Note: the PDK is modified. The flow below ran on IHP SG13G2 with a modified .lib file, in which the cells' delays, pin capacitances and power were randomly rescaled. The results are therefore not those of the original IHP SG13G2. The other PDK files (.lef, .gds, wire RC) are unchanged.

[src/rtl/mem_arbiter.sv]
// -----------------------------------------------------------------------------
// mem_arbiter
// Shares one single-outstanding memory port between the instruction fetch
// unit and the load/store unit.
// - The grant is combinational in IDLE. LSU normally wins.
// - Fetch wins once the starvation counter reaches STARVE_MAX.
// - A flush seen between the fetch grant and its ack suppresses the fetch rvalid.
//
// Ports
//   i_clk, i_rst                      clock, synchronous active-high reset
//   i_if_req/i_if_addr/i_if_flush     fetch request, byte address, flush/kill
//   o_if_gnt/o_if_rvalid/o_if_rdata   fetch grant, data valid, instruction
//   i_lsu_req/we/addr/wdata/bmask     data request fields
//   o_lsu_gnt/o_lsu_rvalid/o_lsu_rdata  data grant, completion, load data
//   o_mem_req/we/addr/wdata/bmask     shared memory port (held until ack)
//   i_mem_ack/i_mem_rdata             memory completion and read data
//   o_busy                            a transaction is outstanding
// -----------------------------------------------------------------------------
module mem_arbiter #(
    parameter int unsigned STARVE_MAX = 4
) (
    input  logic        i_clk,
    input  logic        i_rst,
    input  logic        i_if_req,
    input  logic [31:0] i_if_addr,
    input  logic        i_if_flush,
    output logic        o_if_gnt,
    output logic        o_if_rvalid,
    output logic [31:0] o_if_rdata,
    input  logic        i_lsu_req,
    input  logic        i_lsu_we,
    input  logic [31:0] i_lsu_addr,
    input  logic [31:0] i_lsu_wdata,
    input  logic [3:0]  i_lsu_bmask,
    output logic        o_lsu_gnt,
    output logic        o_lsu_rvalid,
    output logic [31:0] o_lsu_rdata,
    output logic        o_mem_req,
    output logic        o_mem_we,
    output logic [31:0] o_mem_addr,
    output logic [31:0] o_mem_wdata,
    output logic [3:0]  o_mem_bmask,
    input  logic        i_mem_ack,
    input  logic [31:0] i_mem_rdata,
    output logic        o_busy
);

    typedef enum logic [1:0] {
        ST_IDLE     = 2'd0,
        ST_BUSY_IF  = 2'd1,
        ST_BUSY_LSU = 2'd2
    } state_t;

    localparam logic [2:0] STARVE_LIM = 3'(STARVE_MAX);

    state_t      r_state;
    state_t      w_next;
    logic        w_if_gnt;
    logic        w_lsu_gnt;
    logic        w_fetch_ok;
    logic [2:0]  r_starve;
    logic        r_kill;
    logic        r_we;
    logic [31:0] r_addr;
    logic [31:0] r_wdata;
    logic [3:0]  r_bmask;
    logic        r_if_rvalid;
    logic [31:0] r_if_rdata;
    logic        r_lsu_rvalid;
    logic [31:0] r_lsu_rdata;

    // A flushed fetch is never eligible, so a flush cycle cannot win fetch priority.
    assign w_fetch_ok = i_if_req & ~i_if_flush;

    // Next-state and combinational grant selection
    always_comb begin
        w_next    = r_state;
        w_if_gnt  = 1'b0;
        w_lsu_gnt = 1'b0;
        case (r_state)
            ST_IDLE: begin
                if (i_rst) begin
                    w_next = ST_IDLE;
                end else if (w_fetch_ok && (!i_lsu_req || (r_starve == STARVE_LIM))) begin
                    w_if_gnt = 1'b1;
                    w_next   = ST_BUSY_IF;
                end else if (i_lsu_req) begin
                    w_lsu_gnt = 1'b1;
                    w_next    = ST_BUSY_LSU;
                end else begin
                    w_next = ST_IDLE;
                end
            end
            ST_BUSY_IF, ST_BUSY_LSU: begin
                if (i_mem_ack) begin
                    w_next = ST_IDLE;
                end else begin
                    w_next = r_state;
                end
            end
            default: w_next = ST_IDLE;
        endcase
    end

    // State register
    always_ff @(posedge i_clk) begin
        if (i_rst) begin
            r_state <= ST_IDLE;
        end else begin
            r_state <= w_next;
        end
    end

    // Latch the winning requester's fields; they drive the memory port until ack
    always_ff @(posedge i_clk) begin
        if (i_rst) begin
            r_we    <= 1'b0;
            r_addr  <= 32'h0000_0000;
            r_wdata <= 32'h0000_0000;
            r_bmask <= 4'h0;
        end else if (w_if_gnt) begin
            r_we    <= 1'b0;
            r_addr  <= i_if_addr;
            r_wdata <= 32'h0000_0000;
            r_bmask <= 4'hF;
        end else if (w_lsu_gnt) begin
            r_we    <= i_lsu_we;
            r_addr  <= i_lsu_addr;
            r_wdata <= i_lsu_wdata;
            r_bmask <= i_lsu_bmask;
        end else begin
            r_we    <= r_we;
            r_addr  <= r_addr;
            r_wdata <= r_wdata;
            r_bmask <= r_bmask;
        end
    end

    // Fetch kill flag: a flush any time during the fetch marks it dead
    always_ff @(posedge i_clk) begin
        if (i_rst) begin
            r_kill <= 1'b0;
        end else if ((r_state == ST_BUSY_IF) && !i_mem_ack) begin
            r_kill <= r_kill | i_if_flush;
        end else begin
            r_kill <= 1'b0;
        end
    end

    // Response capture: one-cycle rvalid after ack, rdata held otherwise
    always_ff @(posedge i_clk) begin
        if (i_rst) begin
            r_if_rvalid  <= 1'b0;
            r_if_rdata   <= 32'h0000_0000;
            r_lsu_rvalid <= 1'b0;
            r_lsu_rdata  <= 32'h0000_0000;
        end else begin
            r_if_rvalid  <= 1'b0;
            r_lsu_rvalid <= 1'b0;
            case (r_state)
                ST_BUSY_IF: begin
                    // The ack-cycle flush counts as well, so it is ORed in here.
                    if (i_mem_ack && !(r_kill || i_if_flush)) begin
                        r_if_rvalid <= 1'b1;
                        r_if_rdata  <= i_mem_rdata;
                    end else begin
                        r_if_rdata  <= r_if_rdata;
                    end
                end
                ST_BUSY_LSU: begin
                    if (i_mem_ack) begin
                        r_lsu_rvalid <= 1'b1;
                        r_lsu_rdata  <= r_we ? 32'h0000_0000 : i_mem_rdata;
                    end else begin
                        r_lsu_rdata  <= r_lsu_rdata;
                    end
                end
                default: begin
                    r_if_rdata  <= r_if_rdata;
                    r_lsu_rdata <= r_lsu_rdata;
                end
            endcase
        end
    end

    // Starvation counter: counts LSU wins taken while fetch was eligible
    always_ff @(posedge i_clk) begin
        if (i_rst) begin
            r_starve <= 3'd0;
        end else if (w_if_gnt) begin
            r_starve <= 3'd0;
        end else if (w_lsu_gnt && w_fetch_ok) begin
            r_starve <= (r_starve >= STARVE_LIM) ? STARVE_LIM : r_starve + 3'd1;
        end else if ((r_state == ST_IDLE) && !i_if_req) begin
            r_starve <= 3'd0;
        end else begin
            r_starve <= r_starve;
        end
    end

    assign o_if_gnt     = w_if_gnt;
    assign o_lsu_gnt    = w_lsu_gnt;
    assign o_if_rvalid  = r_if_rvalid;
    assign o_if_rdata   = r_if_rdata;
    assign o_lsu_rvalid = r_lsu_rvalid;
    assign o_lsu_rdata  = r_lsu_rdata;
    assign o_mem_req    = (r_state != ST_IDLE);
    assign o_busy       = (r_state != ST_IDLE);
    assign o_mem_we     = r_we;
    assign o_mem_addr   = r_addr;
    assign o_mem_wdata  = r_wdata;
    assign o_mem_bmask  = r_bmask;

endmodule

[config.mk]
export PLATFORM = ihp-sg13g2
export DESIGN_NAME = mem_arbiter
export DESIGN_NICKNAME = d
export VERILOG_FILES = /design/src/rtl/mem_arbiter.sv
export SDC_FILE = /design/constraint.sdc
export NUM_CORES = 1
export LEC_CHECK = 0
export ABC_CLOCK_PERIOD_IN_PS = 1000
export BUFFER_PORTS_ARGS = -buffer_cell sg13g2_buf_2
export CORE_MARGIN = 18
export CORE_UTILIZATION = 45
export CTS_CLUSTER_DIAMETER = 30
export CTS_CLUSTER_SIZE = 5
export DETAILED_ROUTE_END_ITERATION = 7
export GPL_ROUTABILITY_DRIVEN = 1
export LIB_FILES = /design/modified/sg13g2_stdcell_typ_1p20V_25C.lib
export MAX_ROUTING_LAYER = Metal4
export PLACE_DENSITY_LB_ADDON = 0.25
export SYNTH_ARGS = -nofsm -noshare
export SYNTH_HDL_FRONTEND = slang
export SYNTH_SLANG_ARGS = --single-unit
[constraint.sdc]
create_clock -name i_clk -period 1 [get_ports i_clk]
set_input_delay 0.2 -clock i_clk [delete_from_list [all_inputs] [get_ports i_clk]]
set_output_delay 0.2 -clock i_clk [all_outputs]
set_load 0.02 [all_outputs]
[ihp-sg13g2_excerpts/config.mk]
# Some lines of ihp-sg13g2/config.mk
# A value set with ?= is a default, which the design's own settings replace.
export DONT_USE_CELLS += \
sg13g2_lgcp_1 \
sg13g2_sighold \
sg13g2_slgcp_1 \
sg13g2_dfrbp_2
export MIN_ROUTING_LAYER    ?= Metal2
export MAX_ROUTING_LAYER    ?= Metal5
[ihp-sg13g2_excerpts/tech.lef]
# Some lines of ihp-sg13g2/lef/sg13g2_tech.lef
LAYER Metal2
  TYPE ROUTING ;
  DIRECTION VERTICAL ;
  PITCH 0.48 ;
  WIDTH 0.20 ;
END Metal2
LAYER Metal3
  TYPE ROUTING ;
  DIRECTION HORIZONTAL ;
  PITCH 0.42 ;
  WIDTH 0.20 ;
END Metal3
LAYER Metal4
  TYPE ROUTING ;
  DIRECTION VERTICAL ;
  PITCH 0.48 ;
  WIDTH 0.20 ;
END Metal4
LAYER Metal5
  TYPE ROUTING ;
  DIRECTION HORIZONTAL ;
  PITCH 0.42 ;
  WIDTH 0.20 ;
END Metal5
# Some lines of ihp-sg13g2/lef/sg13g2_stdcell.lef
SITE CoreSite
  CLASS CORE ;
  SIZE 0.48 BY 3.78 ;
END CoreSite
[ihp-sg13g2_excerpts/setRC.tcl]
# Some lines of ihp-sg13g2/setRC.tcl
# kohm/um and pF/um, for estimates until the routed wires are extracted.
set_layer_rc -layer Metal2 -resistance 2.53519E-03 -capacitance 1.69121E-04
set_layer_rc -layer Metal3 -resistance 1.54329E-03 -capacitance 1.82832E-04
set_layer_rc -layer Metal4 -resistance 6.31424E-04 -capacitance 1.66454E-04
set_layer_rc -layer Metal5 -resistance 6.84051E-04 -capacitance 8.57431E-05
set_wire_rc -signal -resistance 2.07259E-03 -capacitance 1.73072E-04
set_wire_rc -clock -resistance 2.48603E-03 -capacitance 1.44812E-04
[ihp-sg13g2_excerpts/modified/cells.lib]
/* modified .lib (not the original values) */
/* Excerpt of the modified library that the flow read. Cells: for some kinds of gate, the type with
   the most instances after synthesis of the first run. It also covers part of the worst setup path
   after synthesis of the first run. Delay tables are given for some arcs of that path, cut to the
   rows and columns near its slews and loads. Of an arc's conditions, only those that set its delay
   on the path are kept. Further tables are examples, with their first few index points only. Other
   cells, attributes and tables are omitted. */
/* /design/modified/sg13g2_stdcell_typ_1p20V_25C.lib (modified) */
library (sg13g2_stdcell_typ_1p20V_25C) {
  delay_model : table_lookup;
  capacitive_load_unit (1,pf);
  leakage_power_unit : "1pW";
  time_unit : "1ns";
  voltage_unit : "1V";
  nom_voltage : 1.2;
  power_lut_template (POWER_7x7ds1) {
    variable_1 : input_transition_time;
    variable_2 : total_output_net_capacitance;
  }
  lu_table_template (TIMING_DELAY_7x7ds1) {
    variable_1 : input_net_transition;
    variable_2 : total_output_net_capacitance;
  }
  power_lut_template (passive_POWER_7x1ds1) {
    variable_1 : input_transition_time;
  }
  cell (sg13g2_a21oi_1) {
    area : 9.072;
    cell_leakage_power : 257.573;
    pin (Y) {
      direction : "output";
      function : "!((A1*A2)+B1)";
    }
    pin (A1) {
      direction : "input";
      capacitance : 0.00298378;
    }
    pin (A2) {
      direction : "input";
      capacitance : 0.003019;
    }
    pin (B1) {
      direction : "input";
      capacitance : 0.00284951;
    }
  }
  cell (sg13g2_a21oi_2) {
    area : 14.5152;
    pin (Y) {
      direction : "output";
      function : "!((A1*A2)+B1)";
      timing () {
        related_pin : "B1";
        timing_sense : negative_unate;
        timing_type : combinational;
        when : "(A1 * !A2)";
        cell_rise (TIMING_DELAY_7x7ds1) {
          index_1 ("0.0186, 0.0966, 0.174");
          index_2 ("0.001, 0.0468");
          values ( \
            "0.0397972, 0.175426", \
            "0.0653938, 0.21031", \
            "0.0803572, 0.243872" \
          );
        }
      }
    }
    pin (A1) {
      direction : "input";
      capacitance : 0.00575491;
    }
    pin (A2) {
      direction : "input";
      capacitance : 0.00601948;
    }
    pin (B1) {
      direction : "input";
      capacitance : 0.00558371;
    }
  }
  cell (sg13g2_and2_2) {
    area : 10.8864;
    pin (X) {
      direction : "output";
      function : "(A*B)";
      timing () {
        related_pin : "B";
        timing_sense : positive_unate;
        timing_type : combinational;
        cell_rise (TIMING_DELAY_7x7ds1) {
          index_1 ("0.0186, 0.0966");
          index_2 ("0.001, 0.0468, 0.078");
          values ( \
            "0.0578757, 0.110026, 0.139525", \
            "0.0803906, 0.133014, 0.162549" \
          );
        }
      }
    }
    pin (A) {
      direction : "input";
      capacitance : 0.00251325;
    }
    pin (B) {
      direction : "input";
      capacitance : 0.00252769;
    }
  }
  cell (sg13g2_and4_1) {
    area : 14.5152;
    cell_leakage_power : 382.811;
    pin (X) {
      direction : "output";
      function : "(A*B*C*D)";
    }
    pin (A) {
      direction : "input";
      capacitance : 0.00234607;
    }
    pin (B) {
      direction : "input";
      capacitance : 0.00247083;
    }
    pin (C) {
      direction : "input";
      capacitance : 0.00246628;
    }
    pin (D) {
      direction : "input";
      capacitance : 0.00247416;
    }
  }
  cell (sg13g2_buf_16) {
    area : 45.36;
    pin (X) {
      direction : "output";
      function : "A";
      timing () {
        related_pin : "A";
        timing_sense : positive_unate;
        timing_type : combinational;
        cell_rise (TIMING_DELAY_7x7ds1) {
          index_1 ("0.0186, 0.0966, 0.174");
          index_2 ("0.001, 0.3744");
          values ( \
            "0.044216, 0.102654", \
            "0.0739519, 0.133333", \
            "0.0932405, 0.154214" \
          );
        }
      }
    }
    pin (A) {
      direction : "input";
      capacitance : 0.0184139;
    }
  }
  cell (sg13g2_buf_2) {
    area : 9.072;
    cell_leakage_power : 381.245;
    pin (X) {
      direction : "output";
      function : "A";
    }
    pin (A) {
      direction : "input";
      capacitance : 0.0028288;
    }
  }
  cell (sg13g2_buf_8) {
    area : 23.5872;
    pin (X) {
      direction : "output";
      function : "A";
      timing () {
        related_pin : "A";
        timing_sense : positive_unate;
        timing_type : combinational;
        cell_rise (TIMING_DELAY_7x7ds1) {
          index_1 ("0.0186, 0.0966");
          index_2 ("0.001, 0.1872");
          values ( \
            "0.0441376, 0.101682", \
            "0.074006, 0.132479" \
          );
        }
      }
    }
    pin (A) {
      direction : "input";
      capacitance : 0.00925104;
    }
  }
  cell (sg13g2_dfrbpq_1) {
    area : 48.9888;
    cell_leakage_power : 1225.24;
    pin (Q) {
      direction : "output";
      function : "IQ";
      timing () {
        related_pin : "CLK";
        timing_sense : non_unate;
        timing_type : rising_edge;
        cell_fall (TIMING_DELAY_7x7ds1) {
          index_1 ("0.0186, 0.0966");
          index_2 ("0.001, 0.0234");
          values ( \
            "0.124971, 0.169386", \
            "0.155434, 0.199951" \
          );
        }
      }
    }
    pin (CLK) {
      direction : "input";
      capacitance : 0.00312974;
      internal_power () {
        rise_power (passive_POWER_7x1ds1) {
          index_1 ("0.0186, 0.0966");
          values ( \
            "0.010384, 0.0100209" \
          );
        }
      }
    }
    pin (D) {
      direction : "input";
      capacitance : 0.00160417;
    }
    pin (RESET_B) {
      direction : "input";
      capacitance : 0.00574793;
    }
    ff (IQ,IQN) {
      clear : "RESET_B'";
      clocked_on : "CLK";
      next_state : "D";
    }
  }
  cell (sg13g2_inv_1) {
    area : 5.4432;
    cell_leakage_power : 127.266;
    pin (Y) {
      direction : "output";
      function : "!(A)";
      timing () {
        related_pin : "A";
        timing_sense : negative_unate;
        timing_type : combinational;
        cell_rise (TIMING_DELAY_7x7ds1) {
          index_1 ("0.0186, 0.0966, 0.174");
          index_2 ("0.001, 0.0234");
          values ( \
            "0.0168631, 0.0696155", \
            "0.0326634, 0.104451", \
            "0.0405566, 0.132045" \
          );
        }
      }
      internal_power () {
        related_pin : "A";
        rise_power (POWER_7x7ds1) {
          index_1 ("0.0186, 0.0966, 0.174");
          index_2 ("0.001, 0.0234, 0.039");
          values ( \
            "0.00116914, 0.00150345, 0.00149885", \
            "0.0011688, 0.00131735, 0.00137638", \
            "0.00131008, 0.00127447, 0.00131012" \
          );
        }
      }
    }
    pin (A) {
      direction : "input";
      capacitance : 0.00369901;
    }
  }
  cell (sg13g2_mux2_1) {
    area : 18.144;
    cell_leakage_power : 376.899;
    pin (X) {
      direction : "output";
      function : "(!S*A0)+(S*A1)";
      timing () {
        related_pin : "A0";
        timing_sense : positive_unate;
        timing_type : combinational;
        cell_rise (TIMING_DELAY_7x7ds1) {
          index_1 ("0.0186, 0.0966");
          index_2 ("0.001, 0.0234, 0.039");
          values ( \
            "0.0653205, 0.123709, 0.160411", \
            "0.0946831, 0.153347, 0.190128" \
          );
        }
      }
    }
    pin (A0) {
      direction : "input";
      capacitance : 0.0035313;
    }
    pin (A1) {
      direction : "input";
      capacitance : 0.00366345;
    }
    pin (S) {
      direction : "input";
      capacitance : 0.00641389;
    }
  }
  cell (sg13g2_nand2_1) {
    area : 7.2576;
    cell_leakage_power : 148.679;
    pin (Y) {
      direction : "output";
      function : "!(A*B)";
      internal_power () {
        related_pin : "B";
        rise_power (POWER_7x7ds1) {
          index_1 ("0.0186, 0.0966");
          index_2 ("0.001, 0.0234, 0.039");
          values ( \
            "0.00184142, 0.0019807, 0.0019574", \
            "0.00169741, 0.0018522, 0.0018571" \
          );
        }
      }
    }
    pin (A) {
      direction : "input";
      capacitance : 0.00274163;
    }
    pin (B) {
      direction : "input";
      capacitance : 0.00282921;
    }
  }
  cell (sg13g2_nand3_1) {
    area : 9.072;
    pin (Y) {
      direction : "output";
      function : "!(A*B*C)";
      timing () {
        related_pin : "C";
        timing_sense : negative_unate;
        timing_type : combinational;
        cell_rise (TIMING_DELAY_7x7ds1) {
          index_1 ("0.0186, 0.0966");
          index_2 ("0.001, 0.0234");
          values ( \
            "0.0269925, 0.0824689", \
            "0.0531081, 0.120049" \
          );
        }
      }
    }
    pin (A) {
      direction : "input";
      capacitance : 0.00273578;
    }
    pin (B) {
      direction : "input";
      capacitance : 0.00285902;
    }
    pin (C) {
      direction : "input";
      capacitance : 0.00283021;
    }
  }
  cell (sg13g2_nor2_1) {
    area : 7.2576;
    cell_leakage_power : 219.747;
    pin (Y) {
      direction : "output";
      function : "!(A+B)";
      timing () {
        related_pin : "A";
        timing_sense : negative_unate;
        timing_type : combinational;
        cell_rise (TIMING_DELAY_7x7ds1) {
          index_1 ("0.0186, 0.0966");
          index_2 ("0.001, 0.0234, 0.039");
          values ( \
            "0.0255882, 0.105479, 0.160245", \
            "0.0400225, 0.124464, 0.179414" \
          );
        }
      }
    }
    pin (A) {
      direction : "input";
      capacitance : 0.00337515;
    }
    pin (B) {
      direction : "input";
      capacitance : 0.00324016;
    }
  }
  cell (sg13g2_o21ai_1) {
    area : 9.072;
    cell_leakage_power : 189.96;
    pin (Y) {
      direction : "output";
      function : "!((A1+A2)*B1)";
      timing () {
        related_pin : "A1";
        timing_sense : negative_unate;
        timing_type : combinational;
        cell_rise (TIMING_DELAY_7x7ds1) {
          index_1 ("0.0186, 0.0966, 0.174");
          index_2 ("0.001, 0.0234, 0.039");
          values ( \
            "0.0761993, 0.254935, 0.377322", \
            "0.108697, 0.291876, 0.414586", \
            "0.129828, 0.323492, 0.446651" \
          );
        }
      }
    }
    pin (A1) {
      direction : "input";
      capacitance : 0.00418072;
    }
    pin (A2) {
      direction : "input";
      capacitance : 0.00414234;
    }
    pin (B1) {
      direction : "input";
      capacitance : 0.00397994;
    }
  }
  cell (sg13g2_or2_1) {
    area : 9.072;
    cell_leakage_power : 205.662;
    pin (X) {
      direction : "output";
      function : "(A+B)";
      timing () {
        related_pin : "B";
        timing_sense : positive_unate;
        timing_type : combinational;
        cell_fall (TIMING_DELAY_7x7ds1) {
          index_1 ("0.0186, 0.0966");
          index_2 ("0.001, 0.0234");
          values ( \
            "0.0713935, 0.12516", \
            "0.0979209, 0.152405" \
          );
        }
      }
    }
    pin (A) {
      direction : "input";
      capacitance : 0.00261688;
    }
    pin (B) {
      direction : "input";
      capacitance : 0.00243495;
    }
  }
  cell (sg13g2_tiehi) {
    area : 7.2576;
    cell_leakage_power : 130.649;
    pin (L_HI) {
      direction : "output";
      function : "1";
    }
  }
  cell (sg13g2_xor2_1) {
    area : 14.5152;
    cell_leakage_power : 382.571;
    pin (X) {
      direction : "output";
      function : "(A^B)";
      timing () {
        related_pin : "A";
        timing_sense : non_unate;
        timing_type : combinational;
        cell_rise (TIMING_DELAY_7x7ds1) {
          index_1 ("0.0186, 0.0966, 0.174");
          index_2 ("0.001, 0.0234, 0.039");
          values ( \
            "0.0510918, 0.16588, 0.244499", \
            "0.0759855, 0.194677, 0.273551", \
            "0.0912195, 0.218918, 0.298453" \
          );
        }
      }
    }
    pin (A) {
      direction : "input";
      capacitance : 0.0075263;
    }
    pin (B) {
      direction : "input";
      capacitance : 0.00672765;
    }
  }
}
# results with the modified .lib
Word level (Yosys, flattened, before mapping) --
Cells that the tools add are included.
Storage, ports and cells: register bits 141, bits in latches 0, bits in writable memories 0, bits in read-only memories 0, input port bits 139, output and inout port bits 139, logic and storage cells 66, memories 0
Cells by class: $add $sub $neg 1, multiply operators 0, divide/modulo/power cells 0, $lt $le $gt $ge 1, equal/unequal tests 4, shift operators 0, mux-type cells 21, bitwise gates (word level) 6, reduce and logical (&&, ||, !) cells 22
Operator list (number):
- 32-bit two-way mux | 3
- 2-bit OR reduction | 5
- 1-bit two-way mux | 9
- 3-bit two-way mux | 3
- 4-bit two-way mux | 2
- 2-bit two-way mux | 3
- 2-bit nonzero test | 3
- 1-bit logical AND | 5
- 1-bit logical NOT | 4
- 1-bit NOT | 4
- 2-bit one-hot mux with 2 select lines | 1
- 2-bit AND reduction | 2
- 3-bit by 1-bit adder with 3-bit output (second input constant) | 1
- 3-bit equality test (second input constant) | 1
- 3-bit greater-or-equal comparator (second input constant) | 1
- 2-bit by 1-bit equality test with 1-bit output (second input constant) | 1
- 2-bit equality test (second input constant) | 1
- 2-bit logical NOT | 1
- 1-bit logical OR | 2
- 2-bit != test (second input constant) | 1
- 1-bit bitwise AND | 1
- 1-bit bitwise OR | 1

Logic depth before layout (Yosys ltp) --
Gate-level depths: netlist of the first run.
word-level depth 8, depth in mapped cells 10, gate-level depth less buffers 6

Worst setup path before layout of the first run --
No wires, ideal clock.
path kind register to register, start point register r_state[0], end point register r_addr[21] (netlist: o_mem_addr[21]), setup time 95 ps, arrival time 787 ps, slack 118 ps, cell stages (with the launch flop) 11, clock period less this slack 882 ps, cells stage by stage dfrbpq_1 -> or2_1 -> buf_8 -> a21oi_2 -> buf_8 -> and2_2 -> buf_8 -> buf_16 -> buf_16 -> nand3_1 -> nand3_1
Between the ends: cells in the longest elaborated chain, start to end 3
RTL lines:
- start, declared | RTL line 56 | state_t r_state;
- start signal, assigned | RTL line 110 | r_state <= w_next;
- 2-bit logical NOT * | RTL line 80 | case (r_state)
- 1-bit two-way mux | RTL line 80
- 32-bit two-way mux / 2-bit nonzero test (equally long branches)
- end signal, assigned | RTL line 123 | r_addr <= i_if_addr;
- end signal, assigned | RTL line 128 | r_addr <= i_lsu_addr;
- end signal, assigned | RTL line 133 | r_addr <= r_addr;
- end, declared | RTL line 64 | logic [31:0] r_addr;
Mark *: on every way between the ends. The rest lies on a longest branch, timed or not. A chain may end at the register's enable or synchronous reset.

Worst setup path in the final report of the first run --
start point register r_starve[0], end point output port o_if_gnt
Between the ends: cells in the longest elaborated chain, start to end 6
RTL lines:
- start, declared | RTL line 61 | logic [2:0] r_starve;
- start signal, assigned | RTL line 193 | r_starve <= (r_starve >= STARVE_LIM) ? STARVE_LIM : r_starve + 3'd1;
- start signal, assigned | RTL line 197 | r_starve <= r_starve;
- 3-bit equality test | RTL line 84 | end else if (w_fetch_ok && (!i_lsu_req || (r_starve == STARVE_LIM))) begin
- 1-bit logical OR | RTL line 84
- 1-bit logical AND | RTL line 84
- 1-bit two-way mux | RTL line 84
- 1-bit two-way mux | RTL line 82 | if (i_rst) begin
- 1-bit two-way mux | RTL line 80
- end, declared | RTL line 27 | output logic o_if_gnt,
No other way between the ends.

The excerpt's cells in the synthesized netlist of the first run --
Cells by type:
- dfrbpq_1 | number 141, total area 6907.4 µm²
- nand2_1 | number 139, total area 1008.8 µm²
- inv_1 | number 99, total area 538.9 µm²
- nand3_1 | number 60, total area 544.3 µm²
- a21oi_1 | number 39, total area 353.8 µm²
- o21ai_1 | number 25, total area 226.8 µm²
- buf_2 | number 20, total area 181.4 µm²
- nor2_1 | number 8, total area 58.1 µm²
- buf_8 | number 5, total area 117.9 µm²
- or2_1 | number 3, total area 27.2 µm²
- buf_16 | number 2, total area 90.7 µm²
- mux2_1 | number 2, total area 36.3 µm²
- a21oi_2 | number 1, total area 14.5 µm²
- and4_1 | number 1, total area 14.5 µm²
- xor2_1 | number 1, total area 14.5 µm²
- and2_2 | number 1, total area 10.9 µm²
- tiehi | number 1, total area 7.3 µm²
- types not in the excerpt (18) | number 92, total area 1053.0 µm²
- all cells | number 640, total area 11206.3 µm²

Cell delays on the worst setup path before layout of the first run --
No wires, ideal clock.
Launch: path kind register to register, launch clock arrival 0.0000 ns
Arcs:
- dfrbpq_1 | pins CLK->Q, edge in and out rise->fall, slew at the input 0.0000 ns, fanout 6, load capacitance 0.0175 pF, cell delay 0.1504 ns
- or2_1 | pins B->X, edge in and out fall->fall, slew at the input 0.0501 ns, fanout 1, load capacitance 0.0091 pF, cell delay 0.1016 ns
- buf_8 | pins A->X, edge in and out fall->fall, slew at the input 0.0382 ns, fanout 10, load capacitance 0.0513 pF, cell delay 0.0712 ns
- a21oi_2 | pins B1->Y, edge in and out fall->rise, slew at the input 0.0278 ns, fanout 1, load capacitance 0.0094 pF, cell delay 0.0679 ns
- buf_8 | pins A->X, edge in and out rise->rise, slew at the input 0.0669 ns, fanout 9, load capacitance 0.0396 pF, cell delay 0.0747 ns
- and2_2 | pins B->X, edge in and out rise->rise, slew at the input 0.0277 ns, fanout 1, load capacitance 0.0094 pF, cell delay 0.0701 ns
- buf_8 | pins A->X, edge in and out rise->rise, slew at the input 0.0264 ns, fanout 2, load capacitance 0.0281 pF, cell delay 0.0555 ns
- buf_16 | pins A->X, edge in and out rise->rise, slew at the input 0.0220 ns, fanout 10, load capacitance 0.0452 pF, cell delay 0.0524 ns
- buf_16 | pins A->X, edge in and out rise->rise, slew at the input 0.0200 ns, fanout 10, load capacitance 0.0294 pF, cell delay 0.0492 ns
- nand3_1 | pins C->Y, edge in and out rise->fall, slew at the input 0.0169 ns, fanout 1, load capacitance 0.0027 pF, cell delay 0.0576 ns
- nand3_1 | pins C->Y, edge in and out fall->rise, slew at the input 0.0412 ns, fanout 1, load capacitance 0.0016 pF, cell delay 0.0361 ns
At the end point: arrival time 0.7868 ns, required time 0.9046 ns, slack 0.1178 ns

# results with the modified .lib
==> flow_summary.toml, run 1 <==
[status]
status = "finished, violations left"
violations = "max-fanout violations, negative setup slack"

[place]
placed_cells = 1084
port_buffers = 277
gp_congestion = 0.705
dp.final_hpwl_um = 22200

[layout]
drive_above_1_share_pct = 32.3
layout_common_cells = "285 x buf_2, 141 x tiehi, 137 x nand2_1"
layout.nets = 1306
stdcell_count = 1178
antenna_cells = 0
layout-area-overhead-vs-synth_pct = 51.3
num-fill-cells = 1175
layout_commonest_cell = "buf_2"

[sta]
setup_ws_ns = -0.0921
maxSlewHeadroom_pct = 91.5
finalCritPeriodShare_pct = 109
rsz0062_at_grt = "true"
slew_violations = 0
worstMarginPinSlew_ns = 0.213
setup_viol = 3
drv_fanout = 1
hold_violations = 0
min_period_ns = 1.09
fin_skew_ns = 0.00484
fmax_mhz = 916
fin_hold_ws_ns = 0.0544

[cts]
clk_latency_ns = 0.28
cts_root_buffer = "buf_8"
cts_sinks = 141
clkTransAtPathRegs_ns = 0.02
cts.hold.buffers_added = 0
htreeDepth = 5
clock_path_buffers = 3
cts_tree = "built"
cts_buffers = 49

[synthesis]
syn-cell-area_mm2 = 0.0112
synth-seq-cells = 141
ys_warn_count = 1
ys_top_cells_by_area = "dfrbpq_1 62%, nand2_1 9.0%, nand3_1 4.9%, inv_1 4.8%, a21oi_1 3.2%"
synth.top_cell.area_share_pct = 61.6
synth.avg_cell_area_um2 = 17.5
synth_cell_types = 35
syn_inst = 640
yosysSeqAreaShare_pct = 61.6
yosys.area.top_type = "dfrbpq_1"

[routing]
drt_pass1_iterations = 4
drc = 0
wl_per_cell_um = 24.0
vias = 5814
antenna_left = 0
viasPerCell = 4.94
drtIter0Drc = 283
wirelength_um = 28300

[worst_setup_path]
arrival_ns = 0.89
cpPeakStageDelay_ns = 0.15
reg2reg_depth = 14
timing.critical_path.buf_inv = 4
r2r_slack_ns = -0.02
cp.required_ns = 0.80
cp-startpoint = "r_starve[0]"
crit_end = "o_if_gnt"
start_kind = "register"
worst-path-stages = 7
worst_setup_path_end_kind = "output port"
path_max_fanout = 2
criticalPathCategory = "register to output port"
rr_startpoint = "r_starve[0]"
path_cells = "nor2_2 > buf_2 > a21o_1 > nand3b_1 > buf_4 > inv_4 > buf_8"
timing.rr.end = "r_state[1]"
crit_path_top_delay_cell = "dfrbpq_2"
crit_family = "buffers and inverters"

[power_and_ir_drop]
swShare_pct = 18.7
p_comb_share_pct = 7.9
clockPowerShare_pct = 43.9
p_sw_uw = 2960
p_leak_uw = 1.31
intPower_uw = 12900
p_seq_share_pct = 48.2
powerDensity_mw_per_mm2 = 935
irDropWorstVdd_v = 0.0395

[floorplan]
die_area_mm2 = 0.0376
start_util_pct = 45.9
coreArea_mm2 = 0.0244
die_w_um = 194
die_h_um = 194
ioPinCount = 278
num_tap_cells = 0
num_rows = 41

[grt]
grt_pass1_vias = 6137
metal2_usage_pct = 25.3
grt_max_degree = 17
busiest_layer = "Metal2"
grt_remaining_overflow = 0
grtUsageTotal_pct = 13.6
metal4_usage_pct = 0.249
antenna_found_initial = 0
grtUsagemetal3_pct = 14.9
grt_pass1_wl_um = 42000

[worst_hold_path]
holdCritStartpoint = "i_lsu_bmask[1]"
hold_class = "input pin to register"

[run]
max-cap-violations = 0
-- cells by family (layout without fill, tap and decap cells) --
| logic type | after synthesis | count (layout) | synth area share (%) |
|---|---|---|---|
| mux | 2 | 2 | 0.324 |
| flops | 141 | 141 | 61.6 |
| other cells | 1 | 141 | 0.0648 |
| xor+xnor | 1 | 1 | 0.130 |
| simple gates | 226 | 226 | 16.2 |
| buf+inv | 148 | 546 | 10.1 |
| compound gates | 121 | 121 | 11.5 |
-- synthesized netlist by cell type (all sizes together) --
cell,n
a221oi,23
inv,101
buf,47
or2,3
mux2,2
and4,1
tiehi,1
a22oi,32
xor2,1
nand3b,1
and2,2
nand2b,3
nor2,9
nor4,1
a21o,1
nor3,3
o21ai,25
nand2,139
nand3,60
nand4,1
dfrbpq,141
nor2b,1
a21oi,40
and3,2
-- cell type report --
cell class	count	area, um2	area share (%)
repair buffers	383	3690	21.8
clock buffers	49	1500	8.87
inverters	101	562	3.32
tie cells	141	1020	6.04
clock inverters	13	70.8	0.417
multi-input cells	350	3190	18.8
flip-flops and latches	141	6920	40.8
-- through the flow --
stage                     setup slack [ns]  total power, uW  area, um2  setup TNS (ns)  utilization (%)
final                              -0.0921            15800      17000          -0.176             69.5
after global routing                -0.158            16400      17000           -1.23             69.5
after CTS                          -0.0595            15900      16900          -0.271             69.3
after detailed placement           0.00593             8850      15000               0             61.4
after global placement              0.0316             8830      15000               0             61.4
after floorplan                      0.118             8280      12200               0                -
-- flip-flops by register name, summed over array words and instances, names as in the netlist --
name,flops
r_starve,3
o_mem_addr,32
o_lsu_rdata,32
o_lsu_rvalid,1
r_kill,1
o_if_rvalid,1
r_state,2
o_mem_bmask,4
o_mem_wdata,32
o_mem_we,1
o_if_rdata,32
-- repair_timing --
action | 4_1_cts | 5_1_grt
pin swaps | 7 | 4
setup endpoints to repair | 4 | 54
setup buffers | 37 | 10
hold endpoints to repair | 0 | 0
resized for setup | 19 | 16
-- worst min-delay path by stage --
stage                          end  slack [ns]  cells after the start
CTS                 o_mem_bmask[1]        0.03                      3
detailed placement          r_kill        0.22                      1
finish              o_mem_bmask[1]        0.05                      3
global placement            r_kill        0.22                      1
floorplan                   r_kill        0.20                      1
global route        o_mem_bmask[1]        0.03                      3
-- routing by layer --
metal | share of wire [%] | vias up | wire [um]
Metal5 | 0 | - | 0
Metal4 | 2.3 | 0 | 652
Metal3 | 42 | 97 | 11900
Metal2 | 56 | 2582 | 15800
Metal1 | - | 3135 | -
-- power groups by stage --
stage / combinational (uW) / sequential [uW] / clock (uW)
global placement: 1160 / 7680 / 0
CTS: 1220 / 7640 / 7060
detailed placement: 1170 / 7680 / 0
floorplan: 459 / 7820 / 0
finish: 1250 / 7640 / 6960
global route: 1360 / 7660 / 7350
-- tightest hold or removal path: cells and delay by family --
kind	cells	cell delay [ns]
buf+inv	2	0.06
compound gates	1	0.04
No activity file was read; power rests on OpenSTA's default activity.
==> run 2: changes to the inputs <==
--- a/config.mk
+++ b/config.mk
@@ -5,8 +5,9 @@
 export SDC_FILE = /design/constraint.sdc
 export NUM_CORES = 1
 export LEC_CHECK = 0
+export ABC_AREA = 1
 export ABC_CLOCK_PERIOD_IN_PS = 1000
-export BUFFER_PORTS_ARGS = -buffer_cell sg13g2_buf_2
+export BUFFER_PORTS_ARGS = -buffer_cell sg13g2_buf_4
 export CORE_MARGIN = 18
 export CORE_UTILIZATION = 45
 export CTS_CLUSTER_DIAMETER = 30
# results with the modified .lib
==> run 2 against run 1 <==
Compared with the run above: highest routed layer unchanged; the flow finishes with violations (max-fanout violations); critical path depth shrank 2; first-iteration DRC count shrank 8.8%; combinational power grew 36%; non-clock buffer count shrank 2; critical endpoint is now o_lsu_gnt; hold slack lost 0.017 ns; worst setup slack gained 0.10 ns.
==> flow_summary.toml, run 2 <==
[power_and_ir_drop]
powerDensity_mw_per_mm2 = 842
p_seq_share_pct = 46.7
p_sw_uw = 3160
p_leak_uw = 1.39
intPower_uw = 13200
irDropWorstVdd_v = 0.0116
p_comb_share_pct = 10.4
swShare_pct = 19.3
clockPowerShare_pct = 42.9

[layout]
stdcell_count = 1305
drive_above_1_share_pct = 30.2
ff_latch_area_mm2 = 0.00691
multi_input_area_mm2 = 0.00468
layout.nets = 1433
antenna_cells = 0
num-fill-cells = 1271
layout-area-overhead-vs-synth_pct = 57.5
layout_commonest_cell = "buf_4"
fin_util_pct = 72.4
layout_common_cells = "281 x buf_4, 187 x nor2_1, 141 x tiehi"

[cts]
cts_root_buffer = "buf_8"
clk_latency_ns = 0.29
clkTransAtPathRegs_ns = 0.02
cts_tree = "built"
clock_path_buffers = 3
cts_sinks = 141
cts.hold.buffers_added = 0
htreeDepth = 5
cts_buffers = 49

[sta]
maxSlewHeadroom_pct = 93.1
min_period_ns = 0.988
fmax_mhz = 1010
fin_skew_ns = 0.00443
finalCritPeriodShare_pct = 98.8
drv_fanout = 1
setup_ws_ns = 0.0116
slew_violations = 0
worstMarginPinSlew_ns = 0.173
hold_violations = 0
fin_hold_ws_ns = 0.0374
rsz0062_at_grt = "true"
setup_viol = 0

[status]
status = "finished, violations left"
violations = "max-fanout violations"

[floorplan]
die_w_um = 202
start_util_pct = 46.0
die_area_mm2 = 0.0406
ioPinCount = 278
die_h_um = 202
num_rows = 43
num_tap_cells = 0
coreArea_mm2 = 0.0268

[routing]
viasPerCell = 4.82
drc = 0
metal3_length_um = 13100
drt_pass1_iterations = 4
antenna_left = 0
drtIter0Drc = 258
wirelength_um = 31400
wl_per_cell_um = 24.1
routedLengthmetal2_um = 17800
dr_wl_metal4_um = 544
vias = 6290

[synthesis]
syn-cell-area_mm2 = 0.0123
yosysSeqAreaShare_pct = 56.0
synth_cell_types = 22
synthTopCellsByCount = "187 x nor2_1, 141 x dfrbpq_1, 94 x nand2_1"
synth.most_common_cell = "nor2_1"
ys_warn_count = 1
synth.avg_cell_area_um2 = 15.9
ys_top_cells_by_area = "dfrbpq_1 56%, nor2_1 11%, nor3_1 6.2%, nand2_1 5.5%, nor2b_1 4.8%"
syn_inst = 775
yosys.area.top_type = "dfrbpq_1"
synth-seq-cells = 141
synth_flop_cell = "dfrbpq_1"
synth.top_cell.area_share_pct = 56.0

[grt]
grt_pass1_vias = 6726
grt_remaining_overflow = 0
busiest_layer = "Metal2"
grtUsagemetal3_pct = 15.5
metal2_usage_pct = 26.6
metal4_usage_pct = 0.121
grt_max_degree = 17
grt_pass1_wl_um = 46800
grtUsageTotal_pct = 14.2
antenna_found_initial = 0

[run]
max-cap-violations = 0

[worst_setup_path]
path_max_fanout = 3
criticalPathCategory = "register to output port"
arrival_ns = 0.79
path_cells = "nor2_2 > nand2_2 > nor3_2 > buf_8 > buf_8"
cp.required_ns = 0.80
reg2reg_depth = 13
start_kind = "register"
timing.rr.end = "o_mem_addr[9]"
rr_startpoint = "r_starve[2]"
cp_common_cell = "buf_8"
worst_setup_path_end_kind = "output port"
r2r_slack_ns = 0.06
cpPeakStageDelay_ns = 0.15
crit_path_top_delay_cell = "dfrbpq_2"

[worst_hold_path]
min_path_cells = 3
hold_class = "input pin to register"
holdCritStartpoint = "i_lsu_wdata[13]"
worstHoldEndpoint = "o_mem_wdata[13]"

[place]
placed_cells = 1229
gp_congestion = 0.725
port_buffers = 277
place_ws_ns = 0.0102
dp.final_hpwl_um = 25600
## run 2: repair_timing
| action | 4_1_cts | 5_1_grt |
|---|---|---|
| pin swaps | 3 | 6 |
| setup buffers | 9 | 7 |
| gates resized for setup | 11 | 14 |
| gates cloned | 0 | 0 |
| endpoints found under the setup margin | 2 | 39 |
## run 2: area by class of cell
class,instances,area share [%]
Inverter,43,1.26
Clock inverter,13,0.364
Tie cell,141,5.26
Clock buffer,49,7.74
Sequential cell,141,35.6
Multi-Input combinational cell,537,24.1
Timing Repair Buffer,381,25.7
## run 2: cell families after synthesis
family | synth area share (%)
AOI/OAI and AO/OA | 2.57
buffers and inverters | 6.16
DFF | 56.0
other | 0.0588
and+or+nand+nor | 35.2
## run 2: power by group through the flow
stage	Sequential, uW	Combinational [uW]	Clock [uW]
6_report	7660	1700	7020
5_1_grt	7670	1850	7370
4_1_cts	7660	1680	7080
3_5_place_dp	7700	1650	0
3_3_place_gp	7690	1630	0
2_1_floorplan	7820	650	0
## run 2: how the worst max path moves through the flow
stage / slack, ns / from / cells past startpoint / end
4_1_cts: -0.03 / r_starve[2] / 6 / o_if_gnt
3_3_place_gp: 0.03 / i_if_req / 9 / o_mem_addr[27]
6_report: 0.01 / r_state[0] / 5 / o_lsu_gnt
5_1_grt: -0.06 / r_starve[2] / 6 / o_if_gnt
2_1_floorplan: 0.18 / i_if_req / 9 / o_mem_addr[10]
3_5_place_dp: 0.01 / i_if_req / 9 / o_mem_addr[2]
## run 2: metal layers
layer	vias up	part of all wire [%]
Metal1	3476	-
Metal2	2738	57
Metal3	76	42
Metal4	0	1.7
Metal5	-	0
## run 2: worst max-delay path, delay by kind of cell, from the launching register on
| kind | cells | cell delay [ns] |
|---|---|---|
| buf+inv | 2 | 0.12 |
| flops | 1 | 0.15 |
| simple gates | 3 | 0.22 |
## run 2: per-stage QoR
stage                     total power [uW]  TNS, ns  cell area, um2
after floorplan                       8470        0           13400
after global placement                9330        0           17600
after detailed placement              9350        0           17600
after CTS                            16400  -0.0461           19300
after global routing                 16900   -0.123           19400
final                                16400        0           19400
